<file path="src/rtl/mem_pkg.sv">
`default_nettype none
// ============================================================================
// Module      : mem_pkg
// Description : Shared types and constants for the memory-access stage.
//               FSM state encoding, RV32 load/store funct3 codes and the
//               byte-strobe helper used to position store lanes.
// Revision    : 1.0 - initial release
// ============================================================================
package mem_pkg;

  typedef enum logic [1:0] {
    S_IDLE   = 2'd0,
    S_ACCESS = 2'd1,
    S_DONE   = 2'd2
  } state_t;

  // Load funct3 codes
  localparam logic [2:0] F3_LB  = 3'b000;
  localparam logic [2:0] F3_LH  = 3'b001;
  localparam logic [2:0] F3_LW  = 3'b010;
  localparam logic [2:0] F3_LBU = 3'b100;
  localparam logic [2:0] F3_LHU = 3'b101;

  // Store funct3 codes
  localparam logic [2:0] F3_SB  = 3'b000;
  localparam logic [2:0] F3_SH  = 3'b001;
  localparam logic [2:0] F3_SW  = 3'b010;

  // Byte enables for an access of size funct3[1:0] at byte offset off.
  // Only called for legal, aligned accesses, so the shift never overflows.
  function automatic logic [3:0] strb_mask(input logic [2:0] funct3,
                                           input logic [1:0] off);
    logic [3:0] m;
    case (funct3[1:0])
      2'b00:   m = 4'b0001;
      2'b01:   m = 4'b0011;
      default: m = 4'b1111;
    endcase
    return m << off;
  endfunction

endpackage
`default_nettype wire

</file>
<file path="src/rtl/mem_load_ext.sv">
`default_nettype none
// ============================================================================
// Module      : mem_load_ext
// Description : Combinational load-data extractor. Selects the addressed
//               byte/halfword lane of a read word and sign- or zero-extends.
// Ports       : i_rdata  - read word from the data bus
//               i_off    - byte offset addr[1:0]
//               i_funct3 - load size/sign code
//               o_data   - extended result
// Revision    : 1.0 - initial release
// ============================================================================
module mem_load_ext
  import mem_pkg::*;
#(
  parameter int XLEN = 32
) (
  input  logic [XLEN-1:0] i_rdata,
  input  logic [1:0]      i_off,
  input  logic [2:0]      i_funct3,
  output logic [XLEN-1:0] o_data
);

  logic [XLEN-1:0] w_shift;
  logic [7:0]      w_byte;
  logic [15:0]     w_half;

  // Bring the addressed lane down to bit 0
  assign w_shift = i_rdata >> {i_off, 3'b000};
  assign w_byte  = w_shift[7:0];
  assign w_half  = w_shift[15:0];

  always_comb begin
    o_data = i_rdata;
    case (i_funct3)
      F3_LB:   o_data = {{(XLEN-8){w_byte[7]}}, w_byte};
      F3_LH:   o_data = {{(XLEN-16){w_half[15]}}, w_half};
      F3_LBU:  o_data = {{(XLEN-8){1'b0}}, w_byte};
      F3_LHU:  o_data = {{(XLEN-16){1'b0}}, w_half};
      default: o_data = i_rdata;
    endcase
  end

endmodule
`default_nettype wire

</file>
<file path="src/rtl/mem_stage.sv">
`default_nettype none
// ============================================================================
// Module      : mem_stage
// Description : Pipeline memory-access stage. Accepts one execute result per
//               handshake, runs a single-outstanding load/store on the data
//               bus, extends load data and hands {rd, data} to writeback.
//               Exports a load-use hazard indication for decode.
// Ports       : CLK/RSTN          - clock, synchronous active-low reset
//               EX_*              - execute result handshake and payload
//               MEM_*             - data-memory bus (req/ack)
//               WB_*              - writeback handshake and payload
//               MEM_HAZARD(_SEL)  - pending load and its rd
//               MEM_FAULT         - one-cycle misalign/illegal-funct3 pulse
// Revision    : 1.0 - initial release
// ============================================================================
module mem_stage
  import mem_pkg::*;
#(
  parameter int XCNT = 32,
  parameter int XLEN = 32
) (
  input  logic                     CLK,
  input  logic                     RSTN,
  input  logic                     EX_VALID,
  output logic                     EX_READY,
  input  logic                     EX_LOAD,
  input  logic                     EX_STORE,
  input  logic [2:0]               EX_FUNCT3,
  input  logic [$clog2(XCNT)-1:0]  EX_RD,
  input  logic                     EX_RD_WRITE,
  input  logic [XLEN-1:0]          EX_ALU_RESULT,
  input  logic [XLEN-1:0]          EX_STORE_DATA,
  output logic                     MEM_REQ,
  output logic                     MEM_WE,
  output logic [XLEN-1:0]          MEM_ADDR,
  output logic [XLEN-1:0]          MEM_WDATA,
  output logic [3:0]               MEM_WSTRB,
  input  logic                     MEM_ACK,
  input  logic [XLEN-1:0]          MEM_RDATA,
  output logic                     WB_ENABLED,
  input  logic                     WB_READY,
  output logic [$clog2(XCNT)-1:0]  WB_WRITE_SEL,
  output logic [XLEN-1:0]          WB_WRITE_DATA,
  output logic                     MEM_HAZARD,
  output logic [$clog2(XCNT)-1:0]  MEM_HAZARD_SEL,
  output logic                     MEM_FAULT
);

  localparam int RW = $clog2(XCNT);

  state_t          r_state, w_state_nxt;
  logic            r_mem_req, w_mem_req_nxt;
  logic            r_mem_we, w_mem_we_nxt;
  logic [XLEN-1:0] r_mem_addr, w_mem_addr_nxt;
  logic [XLEN-1:0] r_mem_wdata, w_mem_wdata_nxt;
  logic [3:0]      r_mem_wstrb, w_mem_wstrb_nxt;
  logic            r_wb_en, w_wb_en_nxt;
  logic [RW-1:0]   r_wb_sel, w_wb_sel_nxt;
  logic [XLEN-1:0] r_wb_data, w_wb_data_nxt;
  logic            r_hazard, w_hazard_nxt;
  logic [RW-1:0]   r_hazard_sel, w_hazard_sel_nxt;
  logic            r_fault, w_fault_nxt;

  // Transaction context kept across ACCESS for load extraction and writeback
  logic            r_load;
  logic [2:0]      r_funct3;
  logic [1:0]      r_off;
  logic [RW-1:0]   r_rd;
  logic            r_rd_write;

  logic            w_accept;
  logic            w_legal;
  logic            w_misal;
  logic            w_fault;
  logic            w_writes_rd;
  logic [XLEN-1:0] w_ext;

  assign EX_READY = (r_state == S_IDLE) && RSTN;
  assign w_accept = EX_VALID && EX_READY;
  assign w_writes_rd = EX_RD_WRITE && (EX_RD != '0);

  // funct3 legality depends on direction; both-high is always a fault
  always_comb begin
    w_legal = 1'b0;
    if (EX_LOAD) begin
      case (EX_FUNCT3)
        F3_LB, F3_LH, F3_LW, F3_LBU, F3_LHU: w_legal = 1'b1;
        default:                             w_legal = 1'b0;
      endcase
    end else begin
      case (EX_FUNCT3)
        F3_SB, F3_SH, F3_SW: w_legal = 1'b1;
        default:             w_legal = 1'b0;
      endcase
    end
  end

  assign w_misal = ((EX_FUNCT3[1:0] == 2'b01) && EX_ALU_RESULT[0]) ||
                   ((EX_FUNCT3[1:0] == 2'b10) && (EX_ALU_RESULT[1:0] != 2'b00));
  assign w_fault = (EX_LOAD && EX_STORE) ||
                   ((EX_LOAD || EX_STORE) && (!w_legal || w_misal));

  mem_load_ext #(.XLEN(XLEN)) u_load_ext (
    .i_rdata  (MEM_RDATA),
    .i_off    (r_off),
    .i_funct3 (r_funct3),
    .o_data   (w_ext)
  );

  always_comb begin
    w_state_nxt      = r_state;
    w_mem_req_nxt    = r_mem_req;
    w_mem_we_nxt     = r_mem_we;
    w_mem_addr_nxt   = r_mem_addr;
    w_mem_wdata_nxt  = r_mem_wdata;
    w_mem_wstrb_nxt  = r_mem_wstrb;
    w_wb_en_nxt      = r_wb_en;
    w_wb_sel_nxt     = r_wb_sel;
    w_wb_data_nxt    = r_wb_data;
    w_hazard_nxt     = r_hazard;
    w_hazard_sel_nxt = r_hazard_sel;
    w_fault_nxt      = 1'b0;
    unique case (r_state)
      S_IDLE: begin
        if (w_accept) begin
          if (w_fault) begin
            w_fault_nxt = 1'b1;
          end else if (!EX_LOAD && !EX_STORE) begin
            w_state_nxt   = S_DONE;
            w_wb_en_nxt   = w_writes_rd;
            w_wb_sel_nxt  = w_writes_rd ? EX_RD : '0;
            w_wb_data_nxt = w_writes_rd ? EX_ALU_RESULT : '0;
          end else begin
            w_state_nxt      = S_ACCESS;
            w_mem_req_nxt    = 1'b1;
            w_mem_we_nxt     = EX_STORE;
            w_mem_addr_nxt   = {EX_ALU_RESULT[XLEN-1:2], 2'b00};
            w_mem_wdata_nxt  = EX_STORE ? (EX_STORE_DATA << {EX_ALU_RESULT[1:0], 3'b000}) : '0;
            w_mem_wstrb_nxt  = EX_STORE ? strb_mask(EX_FUNCT3, EX_ALU_RESULT[1:0]) : 4'b0000;
            w_hazard_nxt     = EX_LOAD && w_writes_rd;
            w_hazard_sel_nxt = (EX_LOAD && w_writes_rd) ? EX_RD : '0;
          end
        end
      end
      S_ACCESS: begin
        if (MEM_ACK) begin
          w_state_nxt     = S_DONE;
          w_mem_req_nxt   = 1'b0;
          w_mem_we_nxt    = 1'b0;
          w_mem_addr_nxt  = '0;
          w_mem_wdata_nxt = '0;
          w_mem_wstrb_nxt = 4'b0000;
          if (r_load && r_rd_write && (r_rd != '0)) begin
            w_wb_en_nxt   = 1'b1;
            w_wb_sel_nxt  = r_rd;
            w_wb_data_nxt = w_ext;
          end
        end
      end
      S_DONE: begin
        if (!r_wb_en || WB_READY) begin
          w_state_nxt      = S_IDLE;
          w_wb_en_nxt      = 1'b0;
          w_wb_sel_nxt     = '0;
          w_wb_data_nxt    = '0;
          w_hazard_nxt     = 1'b0;
          w_hazard_sel_nxt = '0;
        end
      end
      default: w_state_nxt = S_IDLE;
    endcase
  end

  always_ff @(posedge CLK) begin
    if (!RSTN) begin
      r_state      <= S_IDLE;
      r_mem_req    <= 1'b0;
      r_mem_we     <= 1'b0;
      r_mem_addr   <= '0;
      r_mem_wdata  <= '0;
      r_mem_wstrb  <= 4'b0000;
      r_wb_en      <= 1'b0;
      r_wb_sel     <= '0;
      r_wb_data    <= '0;
      r_hazard     <= 1'b0;
      r_hazard_sel <= '0;
      r_fault      <= 1'b0;
      r_load       <= 1'b0;
      r_funct3     <= 3'b000;
      r_off        <= 2'b00;
      r_rd         <= '0;
      r_rd_write   <= 1'b0;
    end else begin
      r_state      <= w_state_nxt;
      r_mem_req    <= w_mem_req_nxt;
      r_mem_we     <= w_mem_we_nxt;
      r_mem_addr   <= w_mem_addr_nxt;
      r_mem_wdata  <= w_mem_wdata_nxt;
      r_mem_wstrb  <= w_mem_wstrb_nxt;
      r_wb_en      <= w_wb_en_nxt;
      r_wb_sel     <= w_wb_sel_nxt;
      r_wb_data    <= w_wb_data_nxt;
      r_hazard     <= w_hazard_nxt;
      r_hazard_sel <= w_hazard_sel_nxt;
      r_fault      <= w_fault_nxt;
      if (w_accept) begin
        r_load     <= EX_LOAD;
        r_funct3   <= EX_FUNCT3;
        r_off      <= EX_ALU_RESULT[1:0];
        r_rd       <= EX_RD;
        r_rd_write <= EX_RD_WRITE;
      end
    end
  end

  assign MEM_REQ        = r_mem_req;
  assign MEM_WE         = r_mem_we;
  assign MEM_ADDR       = r_mem_addr;
  assign MEM_WDATA      = r_mem_wdata;
  assign MEM_WSTRB      = r_mem_wstrb;
  assign WB_ENABLED     = r_wb_en;
  assign WB_WRITE_SEL   = r_wb_sel;
  assign WB_WRITE_DATA  = r_wb_data;
  assign MEM_HAZARD     = r_hazard;
  assign MEM_HAZARD_SEL = r_hazard_sel;
  assign MEM_FAULT      = r_fault;

endmodule
`default_nettype wire

</file>
<file path="config.mk">
export PLATFORM = ihp-sg13g2
export DESIGN_NAME = mem_stage
export DESIGN_NICKNAME = d
export VERILOG_FILES = /design/src/rtl/mem_pkg.sv /design/src/rtl/mem_load_ext.sv /design/src/rtl/mem_stage.sv
export SDC_FILE = /design/constraint.sdc
export NUM_CORES = 1
export LEC_CHECK = 0
export BUFFER_PORTS_ARGS = -buffer_cell sg13g2_buf_2
export CORE_MARGIN = 24
export CORE_UTILIZATION = 54
export DETAILED_ROUTE_END_ITERATION = 16
export PLACE_DENSITY = 0.94
export SKIP_LAST_GASP = 1
export SYNTH_ARGS = -nofsm -noshare
export SYNTH_HDL_FRONTEND = slang
export SYNTH_SLANG_ARGS = --single-unit
</file>
<file path="constraint.sdc">
create_clock -name CLK -period 1.5 [get_ports CLK]
set_clock_uncertainty 0.1 [all_clocks]
set_input_delay 0.225 -clock CLK [delete_from_list [all_inputs] [get_ports CLK]]
set_output_delay 0.225 -clock CLK [all_outputs]
set_load 0.01 [all_outputs]
</file>
==> results.md, run 1 <==
* Fraction of layout cells with a size suffix above 1 at 0.235
* CP Max Fanout at 8
* H-tree lvl count at 5
* Row cnt at 40
* Layout Utilization at 0.805
* Mapped Cells at 885
* Yosys warns at 1
* Min-Delay Path Class: in2reg
* Mux contribution to synthesized area at 0.0260
* Tapcell Cnt at 0
* Final hold vios at 0
* Part of the cycle the worst path needs at 1.00
* Launch point of the worst reg-to-reg path: r_state[1]
* Area grow syn2layout at 43.2%
* #FFs+latches synth at 127
* WS Path Type: reg2reg
* Post-Route Setup TNS at -0.0147 ns
* Seq/Total Area, Yosys at 0.466
* Syn avg cell area at 15.1 µm²
* Synthesized area at 13300 µm²
* Slew at the pin with the worst max-slew slack at 0.400 ns
* Fillers at 863
* Worst-path clk slew at 0.03 ns
* First-pass GRT wire length at 66900 µm
* Worst Path Required at 1.63 ns
* Peak supply drop at 10800 µV
* IO Port Bufs at 225
* RSZ-0062 raised after global routing: yes
* Core Box Area at 23700 µm²
* Die outline height at 205 µm
* Metal3 wire length at 19000 µm
* Fin Hold WS at 0.0537 ns
* Worst setup EP type: flop
* Antenna diodes at 0
* HPWL after DPL at 30800 µm
* Routed wire length at 47700 µm
* Sink of the worst hold path: r_funct3[1]
* Root Driver: buf_8
* Metal2 Wirelength at 22000 µm
* CTS buffer count at 49
* Vias in the first global route at 8656
* Simple-gate portion of the synthesized area at 0.239
* WL per Instance at 34.2 µm
* Final Max Slew Viols at 0
* Worst-skew pair later-pin latency at 0.37 ns
* Compound-Gate Fraction of Synth Area at 0.189
* Top FF cell, synth: dfrbpq_1
* Total chip power at 0.0104 W
* RR Endpoint: WB_WRITE_DATA[21]
* R2R depth at 6
* Clk sink count at 127
* Initial antenna violation count at 0
* Initial Util at 0.562
* Maximum number of pins on one net before global-route repair at 17
* Final worst slack at -0.00431 ns
* DR vias/cell at 6.70
* HP Start: EX_FUNCT3[1]
* Max-fanout violation count at 1
* Number of remaining DRC errors at 0
* Antenna Nets Post-Route at 0
* Distinct cell type count of the synthesized netlist at 32
* Clock buffer depth at 3
* Chip width at 205 µm
* Critical path arrival at 1.64 ns
* I/O pin count at 228
* Failing checks: max-fanout violations, negative setup slack
* NumNets Final at 1508
* Leakage at 462 nW
* Worst reg2reg setup slack at -0.004 ns
* Fin crit period at 1.50 ns
* Drt initial violations at 1094
* CP Launch Type: flop
* Drt pass-1 iters at 5
* Xor/xnor share of the synthesized area at 0
* Max Cap Violations at 0
* Status: finished with violations
* Via count at 9350
* Power Density at 545 nW/µm²
* Setup violators final at 5
* Placer Congestion at 0.597
* Global route overflow at 0
* Slew headroom at 0.840
* Die Area at 42100 µm²
* Max Clk Rate at 665 MHz
* Tot GR Track Use at 0.142
* Routed wl Metal4 at 6570 µm
* CTS tree: done
* Cells on Worst Hold Path at 4
* Largest family of logic cells by synthesized area: simple AND/OR/NAND/NOR gates
## state kept, by name (all words and copies together) (netlist names)
signal,flops
MEM_WDATA,32
WB_WRITE_DATA,32
MEM_ADDR,30
MEM_HAZARD_SEL,5
WB_WRITE_SEL,5
r_rd,5
MEM_WSTRB,4
r_funct3,3
r_off,2
r_state,2
MEM_FAULT,1
MEM_HAZARD,1
MEM_REQ,1
MEM_WE,1
WB_ENABLED,1
r_load,1
r_rd_write,1
## cells by family (layout without fill, tap and decap cells)
group           after synthesis  in the layout
compound gates              257            257
buf+inv                     110            493
flops                       127            127
mux                          18             18
other cells                   2            129
simple gates                371            371
## area by class of cell
| cell class | instances | area (µm²) | area share |
|---|---|---|---|
| sequential | 127 | 6230 | 0.326 |
| timing repair buffer | 425 | 4230 | 0.221 |
| clock buffer | 49 | 1500 | 0.0787 |
| inverter | 18 | 98.0 | 0.00513 |
| multi-input combinational | 646 | 6120 | 0.320 |
| tie | 129 | 936 | 0.0490 |
| clock inverter | 1 | 5.44 | 0.000285 |
## how the worst max path moves through the flow
stage                             end  slack (ns)  cells past startpoint              from
finish              WB_WRITE_DATA[21]      -0.004                      6        r_state[1]
floorplan                MEM_ADDR[23]        0.13                     10  EX_ALU_RESULT[1]
global route             MEM_ADDR[22]       -0.07                      8        r_state[0]
CTS                 WB_WRITE_DATA[16]      0.0008                      7        r_state[0]
detailed placement  WB_WRITE_DATA[16]       -0.03                      7           EX_LOAD
global placement         MEM_WDATA[4]       0.004                      7        r_state[1]
## layer usage
metal   share of wire  vias up  GRT usage
Metal4           0.14       27     0.0263
Metal1              -     4071          -
Metal2           0.46     4347      0.360
Metal3           0.40      905      0.202
Metal5         0.0027        -          0
## power breakdown
group	switching (W)	internal, W
combinational	0.000611	0.000474
sequential	0.0000582	0.00474
clock	0.00137	0.00316
total	0.00204	0.00837
## metrics by stage
step                std cells  area [µm²]  setup WS [ns]
floorplan                1012       14300          0.133
global placement         1289       16700        0.00361
detailed placement       1289       16700        -0.0346
CTS                      1388       19000       0.000808
global route             1395       19100        -0.0741
finish                   1395       19100       -0.00431
## synthesized netlist by cell type, drive strengths merged, types with 7 or more instances
library cell | number | area [µm²]
nor2 | 31 | 225
nor2b | 51 | 463
a21oi | 127 | 1160
nand2 | 130 | 943
nor3 | 14 | 142
buf | 92 | 943
dfrbpq | 127 | 6220
or2 | 20 | 181
or3 | 7 | 88.9
nand2b | 11 | 99.8
a221oi | 19 | 276
a22oi | 29 | 315
o21ai | 73 | 662
mux2 | 17 | 308
nand3b | 9 | 114
inv | 18 | 98.0
a21o | 9 | 114
nand3 | 79 | 717
## placed cells by master (no fill, tap or decap), types with 3 or more instances in the layout
cell           count
mux2_1            17
nand3_1           79
buf_1            114
or4_1              3
nor2_1            31
buf_2            244
buf_16            16
o21ai_1           73
nand2b_1          10
buf_8             47
or2_1             20
a221oi_1          19
nand4_1            5
nor3_2             3
a21o_1             8
nor3_1            11
tiehi            127
inv_1             19
nor2b_1           51
nand3b_1           9
nand2_1          129
dfrbpq_1         125
a22oi_1           29
a21oi_2            5
or3_1              7
and2_1             6
a21oi_1          122
buf_4              6
dlygate4sd3_1     47
## critical path, cell delays in order (launching register included)
cell and delay [ns]:
dfrbpq_2 0.24, nor2b_1 0.13, a22oi_1 0.14, nand4_1 0.26
a21oi_2 0.22, buf_4 0.19, a21oi_1 0.09
## timing repair
item,CTS,global route
pin swaps,1,6
setup endpoints to repair,7,109
setup buffers,2,7
gates resized for setup,1,19
hold endpoints to repair,50,0
hold buffers,47,0
Note: power is estimated with default switching activity, not from simulation.
==> run 2, diff against run 1 <==
--- a/config.mk
+++ b/config.mk
@@ -9,7 +9,7 @@
 export CORE_MARGIN = 24
 export CORE_UTILIZATION = 54
 export DETAILED_ROUTE_END_ITERATION = 16
-export PLACE_DENSITY = 0.94
+export PLACE_DENSITY_LB_ADDON = 0.25
 export SKIP_LAST_GASP = 1
 export SYNTH_ARGS = -nofsm -noshare
 export SYNTH_HDL_FRONTEND = slang
==> run 2 against run 1 <==
The flow finishes with violations (max-fanout violations). First-iteration DRC count shrank 30%. Worst setup slack improved by 0.036 ns. Final area fell by 0.48%. Global-route usage shrank 1.6 points. Combinational power down 6%. Die area unchanged. Via count is 11% lower. Fmax up 2.5%. Core utilization shrank 0.39 points. Worst hold slack got worse by 0.0071 ns. Highest routed layer unchanged. Clock power down 1%.
==> results.md, run 2 (synthesized netlist as in run 1, its figures left out) <==
* Status: finished with violations
* Failing checks: max-fanout violations
* Worst-skew pair later-pin latency at 0.36 ns (about the same)
* Worst Path Required at 1.63 ns (about the same)
* WS Path Type: reg2reg
* Final Non-Filler Cells at 1397 (+0.14%)
* Pint at 0.00837 W (about the same)
* Slew headroom at 0.868 (+0.0280)
* Cells on Worst Hold Path at 4 (unchanged)
* HP Start: EX_FUNCT3[1]
* First-pass GRT wire length at 59900 µm (-10%)
* Most frequent cells in the layout: buf_2 (253), nand2_1 (130), tiehi (127)
* Tapcell Cnt at 0 (unchanged)
* Fraction of layout cells with a size suffix above 1 at 0.238 (+0.00253)
* Critical path arrival at 1.60 ns (-0.04 ns)
* Placer Congestion at 0.597 (about the same)
* Die outline height at 205 µm (unchanged)
* CTS tree: done
* CP Launch Type: flop
* Fin crit period at 1.47 ns (-0.0363 ns)
* Final worst slack at 0.0320 ns (+0.0363 ns)
* Core Box Area at 23700 µm² (unchanged)
* Via count at 8326 (-11%)
* Slew at the pin with the worst max-slew slack at 0.330 ns (-0.0701 ns)
* I/O pin count at 228 (unchanged)
* Worst setup EP type: flop
* CP Cell Sequence: buf_2, nor2_1, a22oi_1, and4_2, buf_2, buf_2, o21ai_1, a21oi_2
* Drt initial violations at 767 (-30%)
* Final Max Slew Viols at 0 (unchanged)
* H-tree lvl count at 5 (unchanged)
* Metal3 wire length at 17500 µm (-8.1%)
* Post-Place Worst Slack at -0.0461 ns (-0.0114 ns)
* Peak supply drop at 23000 µV (+110%)
* Setup violators final at 0 (-5)
* Sink of the worst hold path: r_funct3[1]
* Chip width at 205 µm (unchanged)
* Most common cell after layout, fill and taps aside: buf_2
* R2R depth at 8 (+2)
* NumNets Final at 1510 (+0.13%)
* Clock share of power at 0.435 (about the same)
* Max-fanout violation count at 1 (unchanged)
* IO Port Bufs at 225 (unchanged)
* RR Endpoint: WB_WRITE_DATA[23]
* Metal2 Wirelength at 20500 µm (-6.5%)
* Routed wire length at 40700 µm (-15%)
* Max stage delay on crit path at 0.24 ns (-0.02 ns)
* Vias in the first global route at 8261 (-4.6%)
* Routed wl Metal4 at 2510 µm (-62%)
* Global route overflow at 0 (unchanged)
* Row cnt at 40 (unchanged)
* Min-Delay Path Class: in2reg
* Power Density at 541 nW/µm² (-0.79%)
* Tot GR Track Use at 0.126 (-0.0163)
* Antenna Nets Post-Route at 0 (unchanged)
* Final hold vios at 0 (unchanged)
* Die Area at 42100 µm² (unchanged)
* Sequential Power Share at 0.466 (+0.005)
* DR vias/cell at 5.96 (-11%)
* Number of remaining DRC errors at 0 (unchanged)
* Initial Util at 0.562 (unchanged)
* Worst reg2reg setup slack at 0.03 ns (+0.04 ns)
* Launch point of the worst reg-to-reg path: r_state[0]
* CTS buffer count at 49 (unchanged)
* Max Clk Rate at 681 MHz (+2.5%)
* Cell count after placement at 1299 (+0.78%)
* WL per Instance at 29.1 µm (-15%)
* Clk sink count at 127 (unchanged)
* HPWL after DPL at 30600 µm (-0.36%)
* Leakage at 450 nW (-2.8%)
* Most frequent CP cell: buf_2
* Initial antenna violation count at 0 (unchanged)
* Area grow syn2layout at 42.6%
* Worst-path clk slew at 0.03 ns (about the same)
* CP startpoint: r_state[0]
* CP bufs+invs at 3 (+2)
* Clock buffer depth at 3 (unchanged)
* Antenna diodes at 0 (unchanged)
* Sw power at 0.00192 W (-6.2%)
* CP Max Fanout at 8 (unchanged)
* Maximum number of pins on one net before global-route repair at 17 (unchanged)
* Logic pwr share at 0.099 (-0.005)
* Top delay family on crit path: buffers and inverters
* Max Cap Violations at 0 (unchanged)
* Part of the cycle the worst path needs at 0.979 (-0.0242)
* Drt pass-1 iters at 5 (unchanged)
* CP max-delay cell: and4_2
* Root Driver: buf_8
* Switching portion of total power at 0.186 (-0.00975)
run 2: changes by cell type in the layout (fill, tap and decap cells not counted), moves of 2 or more:
| cell | change |
|---|---|
| buf_1 | -2 |
| buf_2 | +9 |
| buf_4 | +5 |
| buf_8 | -5 |
| dlygate4sd3_1 | -5 |
run 2: final cells by class:
type                            instances  area, µm²
Tie cell                              129        936
Fill cell                             959       4710
Clock buffer                           49       1500
Clock inverter                          1       5.44
Inverter                               18       98.0
Sequential cell                       127       6230
Multi-Input combinational cell        646       6080
Timing Repair Buffer                  427       4170
run 2: layer usage:
metal | vias to the layer above | global-route usage | part of all wire
Metal1 | 4076 | - | -
Metal2 | 3833 | 0.317 | 0.50
Metal3 | 404 | 0.193 | 0.43
Metal4 | 13 | 0.00722 | 0.062
Metal5 | - | 0 | 0.0030
run 2: how the worst max path moves through the flow:
stage | to | slack, ns | cells after the start
2_1_floorplan | MEM_ADDR[23] | 0.13 | 10
3_3_place_gp | MEM_HAZARD_SEL[3] | 0.004 | 6
5_1_grt | WB_WRITE_DATA[8] | -0.03 | 8
4_1_cts | WB_WRITE_DATA[8] | 0.01 | 6
3_5_place_dp | WB_WRITE_DATA[13] | -0.05 | 7
6_report | WB_WRITE_DATA[23] | 0.03 | 8
run 2: tightest hold or removal path, cell delays in order:
cell and delay [ns]:
buf_2 0.07, buf_1 0.09, nand2_1 0.05, o21ai_1 0.04
run 2: timing repair:
action                     CTS  global route
setup buffers                0             6
hold buffers                42             0
resized for setup            0            11
hold endpoints to repair    43             0
setup endpoints to repair    0            96
run 2: per-stage QoR:
stage                util  hold slack, ns  power [W]  TNS [ns]  instance area (µm²)
global route        0.801          0.0313     0.0106    -0.106                19000
CTS                 0.798          0.0226     0.0102         0                18900
detailed placement  0.705           0.184    0.00573    -0.543                16700
finish              0.801          0.0466     0.0103         0                19000
floorplan               -           0.172    0.00534         0                14300
global placement    0.705           0.178    0.00571         0                16700
run 2: power groups by stage:
stage / clock [W] / combinational, W / sequential, W
after floorplan: 0 / 0.000514 / 0.00483
after global placement: 0 / 0.000887 / 0.00482
after detailed placement: 0 / 0.000904 / 0.00483
after CTS: 0.00445 / 0.000980 / 0.00479
after global routing: 0.00466 / 0.00111 / 0.00480
final: 0.00447 / 0.00102 / 0.00479
==> run 3, diff against run 2 <==
--- a/config.mk
+++ b/config.mk
@@ -7,9 +7,11 @@
 export LEC_CHECK = 0
 export BUFFER_PORTS_ARGS = -buffer_cell sg13g2_buf_2
 export CORE_MARGIN = 24
-export CORE_UTILIZATION = 54
+export CORE_UTILIZATION = 40
 export DETAILED_ROUTE_END_ITERATION = 16
+export MAX_ROUTING_LAYER = Metal4
 export PLACE_DENSITY_LB_ADDON = 0.25
+export RECOVER_POWER = 25
 export SKIP_LAST_GASP = 1
 export SYNTH_ARGS = -nofsm -noshare
 export SYNTH_HDL_FRONTEND = slang
==> run 3 against run 2 <==
The flow still finishes with violations (max-fanout violations). Critical path depth down 1. Via count down 6.3%. Critical path type unchanged. Final cell count down 1.0%. Core utilization down 22 points.
==> results.md, run 3 (synthesized netlist as in run 1, its figures left out) <==
* Status: finished with violations
* Failing checks: max-fanout violations
* Switching portion of total power at 0.182 (-0.00408)
* Leakage at 961 nW (+110%)
* CP Max Fanout at 8 (unchanged)
* NumNets Final at 1496 (-0.93%)
* Slew at the pin with the worst max-slew slack at 0.385 ns (+0.0550 ns)
* CTS buffer count at 49 (unchanged)
* IO Port Bufs at 225 (unchanged)
* Worst-skew pair later-pin latency at 0.36 ns (about the same)
* Routed wire length at 39100 µm (-3.9%)
* Critical path arrival at 1.56 ns (-0.04 ns)
* Via count at 7802 (-6.3%)
* Peak supply drop at 9000 µV (-61%)
* Max stage delay on crit path at 0.22 ns (-0.02 ns)
* Min-Delay Path Class: in2reg
* Maximum number of pins on one net before global-route repair at 17 (unchanged)
* Vias in the first global route at 8010 (-3.0%)
* Fin Hold WS at 0.0401 ns (-0.00656 ns)
* Worst setup EP type: flop
* Area grow syn2layout at 41.1%
* Sw power at 0.00186 W (-2.9%)
* Core Box Area at 32400 µm² (+37%)
* Final worst slack at 0.0833 ns (+0.0514 ns)
* Fillers at 1835 (+91%)
* Root Driver: buf_8
* Pint at 0.00835 W (-0.19%)
* Metal3 wire length at 18100 µm (+3.5%)
* I/O pin count at 228 (unchanged)
* Max-fanout violation count at 1 (unchanged)
* Placer Congestion at 0.678 (+14%)
* Register area at 6230 µm² (unchanged)
* HPWL after DPL at 31600 µm (+3.1%)
* CP max-delay cell: dfrbpq_2
* CP Launch Type: flop
* CP Cell Sequence: nor3_1, or3_1, and4_1, buf_4, buf_4, o21ai_1, a21oi_1
* Layout Utilization at 0.581 (-0.220)
* Most frequent CP cell: buf_4
* Clock share of power at 0.435 (about the same)
* Initial antenna violation count at 0 (unchanged)
* Max Clk Rate at 706 MHz (+3.6%)
* Metal2 Wirelength at 19700 µm (-4.2%)
* First-pass GRT wire length at 58300 µm (-2.8%)
* Worst-path clk slew at 0.03 ns (about the same)
* Row cnt at 47 (+18%)
* Setup violators final at 0 (unchanged)
* DR vias/cell at 5.64 (-5.3%)
* Antenna diodes at 0 (unchanged)
* Post-Place Worst Slack at -0.0637 ns (-0.0177 ns)
* Most frequent cells in the layout: buf_2 (186), buf_1 (160), nand2_1 (130)
* Initial Util at 0.412 (-0.150)
* H-tree lvl count at 5 (unchanged)
* Final Max Slew Viols at 0 (unchanged)
* Gr busiest metal: Metal2
* Tot GR Track Use at 0.132 (+0.00628)
* Fraction of layout cells with a size suffix above 1 at 0.190 (-0.0475)
* Total chip power at 0.0102 W (-0.68%)
* WS Path Type: reg2reg
* Clock buffer depth at 3 (unchanged)
* Worst reg2reg setup slack at 0.08 ns (+0.05 ns)
* Most common cell after layout, fill and taps aside: buf_2
* Logic pwr share at 0.096 (-0.003)
* Final hold vios at 0 (unchanged)
* Part of the cycle the worst path needs at 0.944 (-0.0342)
* Routed wl Metal4 at 1310 µm (-48%)
* Global Route Metal3 Usage at 0.160 (-0.0325)
* Die Area at 53200 µm² (+26%)
* Antenna Nets Post-Route at 0 (unchanged)
* Slew headroom at 0.847 (-0.0219)
* Chip width at 231 µm (+12%)
* Worst Path Required at 1.64 ns (about the same)
* Max Cap Violations at 0 (unchanged)
* Drt initial violations at 412 (-46%)
* Sequential Power Share at 0.469 (+0.003)
* GR Util Metal2 at 0.228 (-0.0897)
* Area of the multi-input gates at 6080 µm² (about the same)
* Clk sink count at 127 (unchanged)
* Power Density at 543 nW/µm² (+0.34%)
* Tapcell Cnt at 0 (unchanged)
* WL per Instance at 28.3 µm (-2.9%)
* Number of remaining DRC errors at 0 (unchanged)
* Drt pass-1 iters at 5 (unchanged)
* CTS tree: done
* Global route overflow at 0 (unchanged)
* Metal4 usage at 0.000563 (-0.00666)
* Die outline height at 231 µm (+12%)
* Fin crit period at 1.42 ns (-0.0514 ns)
==> run 3: cell types whose count changed in the layout (fill, tap and decap cells not counted), sizes merged <==
cell | previous run | this run
buf | 434 | 416
dlygate4sd3 | 42 | 46
==> run 3: power by group through the flow <==
stage / Sequential (W) / Combinational [W] / Clock (W)
detailed placement: 0.00483 / 0.000898 / 0
global placement: 0.00482 / 0.000890 / 0
global route: 0.00480 / 0.00108 / 0.00467
floorplan: 0.00483 / 0.000514 / 0
CTS: 0.00479 / 0.000975 / 0.00449
finish: 0.00479 / 0.000982 / 0.00444
==> run 3: per-stage QoR <==
| stage | instances | setup TNS [ns] | area, µm² |
|---|---|---|---|
| CTS | 1379 | 0 | 18900 |
| global placement | 1283 | -0.706 | 16600 |
| global route | 1383 | -0.00238 | 18800 |
| detailed placement | 1283 | -1.71 | 16600 |
| floorplan | 1012 | 0 | 14300 |
| finish | 1383 | 0 | 18800 |
==> run 3: area by class of cell <==
| class | instances | share of cell area |
|---|---|---|
| multi-input cells | 646 | 0.323 |
| repair buffers | 413 | 0.211 |
| tie cells | 129 | 0.0497 |
| clock buffers | 49 | 0.0799 |
| flip-flops and latches | 127 | 0.331 |
| clock inverters | 1 | 0.000289 |
| inverters | 18 | 0.00520 |
==> run 3: final timing paths <==
path | start | endpoint | depth (start not counted)
min | EX_STORE_DATA[15] | MEM_WDATA[23] | 5
min reg2reg | MEM_WDATA[22] | MEM_WDATA[22] | 2
max reg2reg | r_state[0] | WB_WRITE_DATA[20] | 7
max | r_state[0] | WB_WRITE_DATA[20] | 7
==> run 3: repair_timing <==
action / 4_1_cts / 5_1_grt
hold buffers: 46 / 0
endpoints found under the setup margin: 0 / 49
hold endpoints to repair: 57 / 0
setup buffers: 0 / 4
gates resized for setup: 0 / 6
==> run 3: worst max-delay path: cells and delay by family, from the launching register on <==
family	cells	cell delay, ns
buffers and inverters	2	0.27
AOI/OAI and AO/OA	2	0.14
DFF	1	0.22
and+or+nand+nor	3	0.56
==> run 3: per-layer routing <==
layer   part of all wire  vias up
Metal1                 -     4048
Metal2              0.50     3539
Metal3              0.46      215
Metal4             0.034        0
Metal5                 0        -
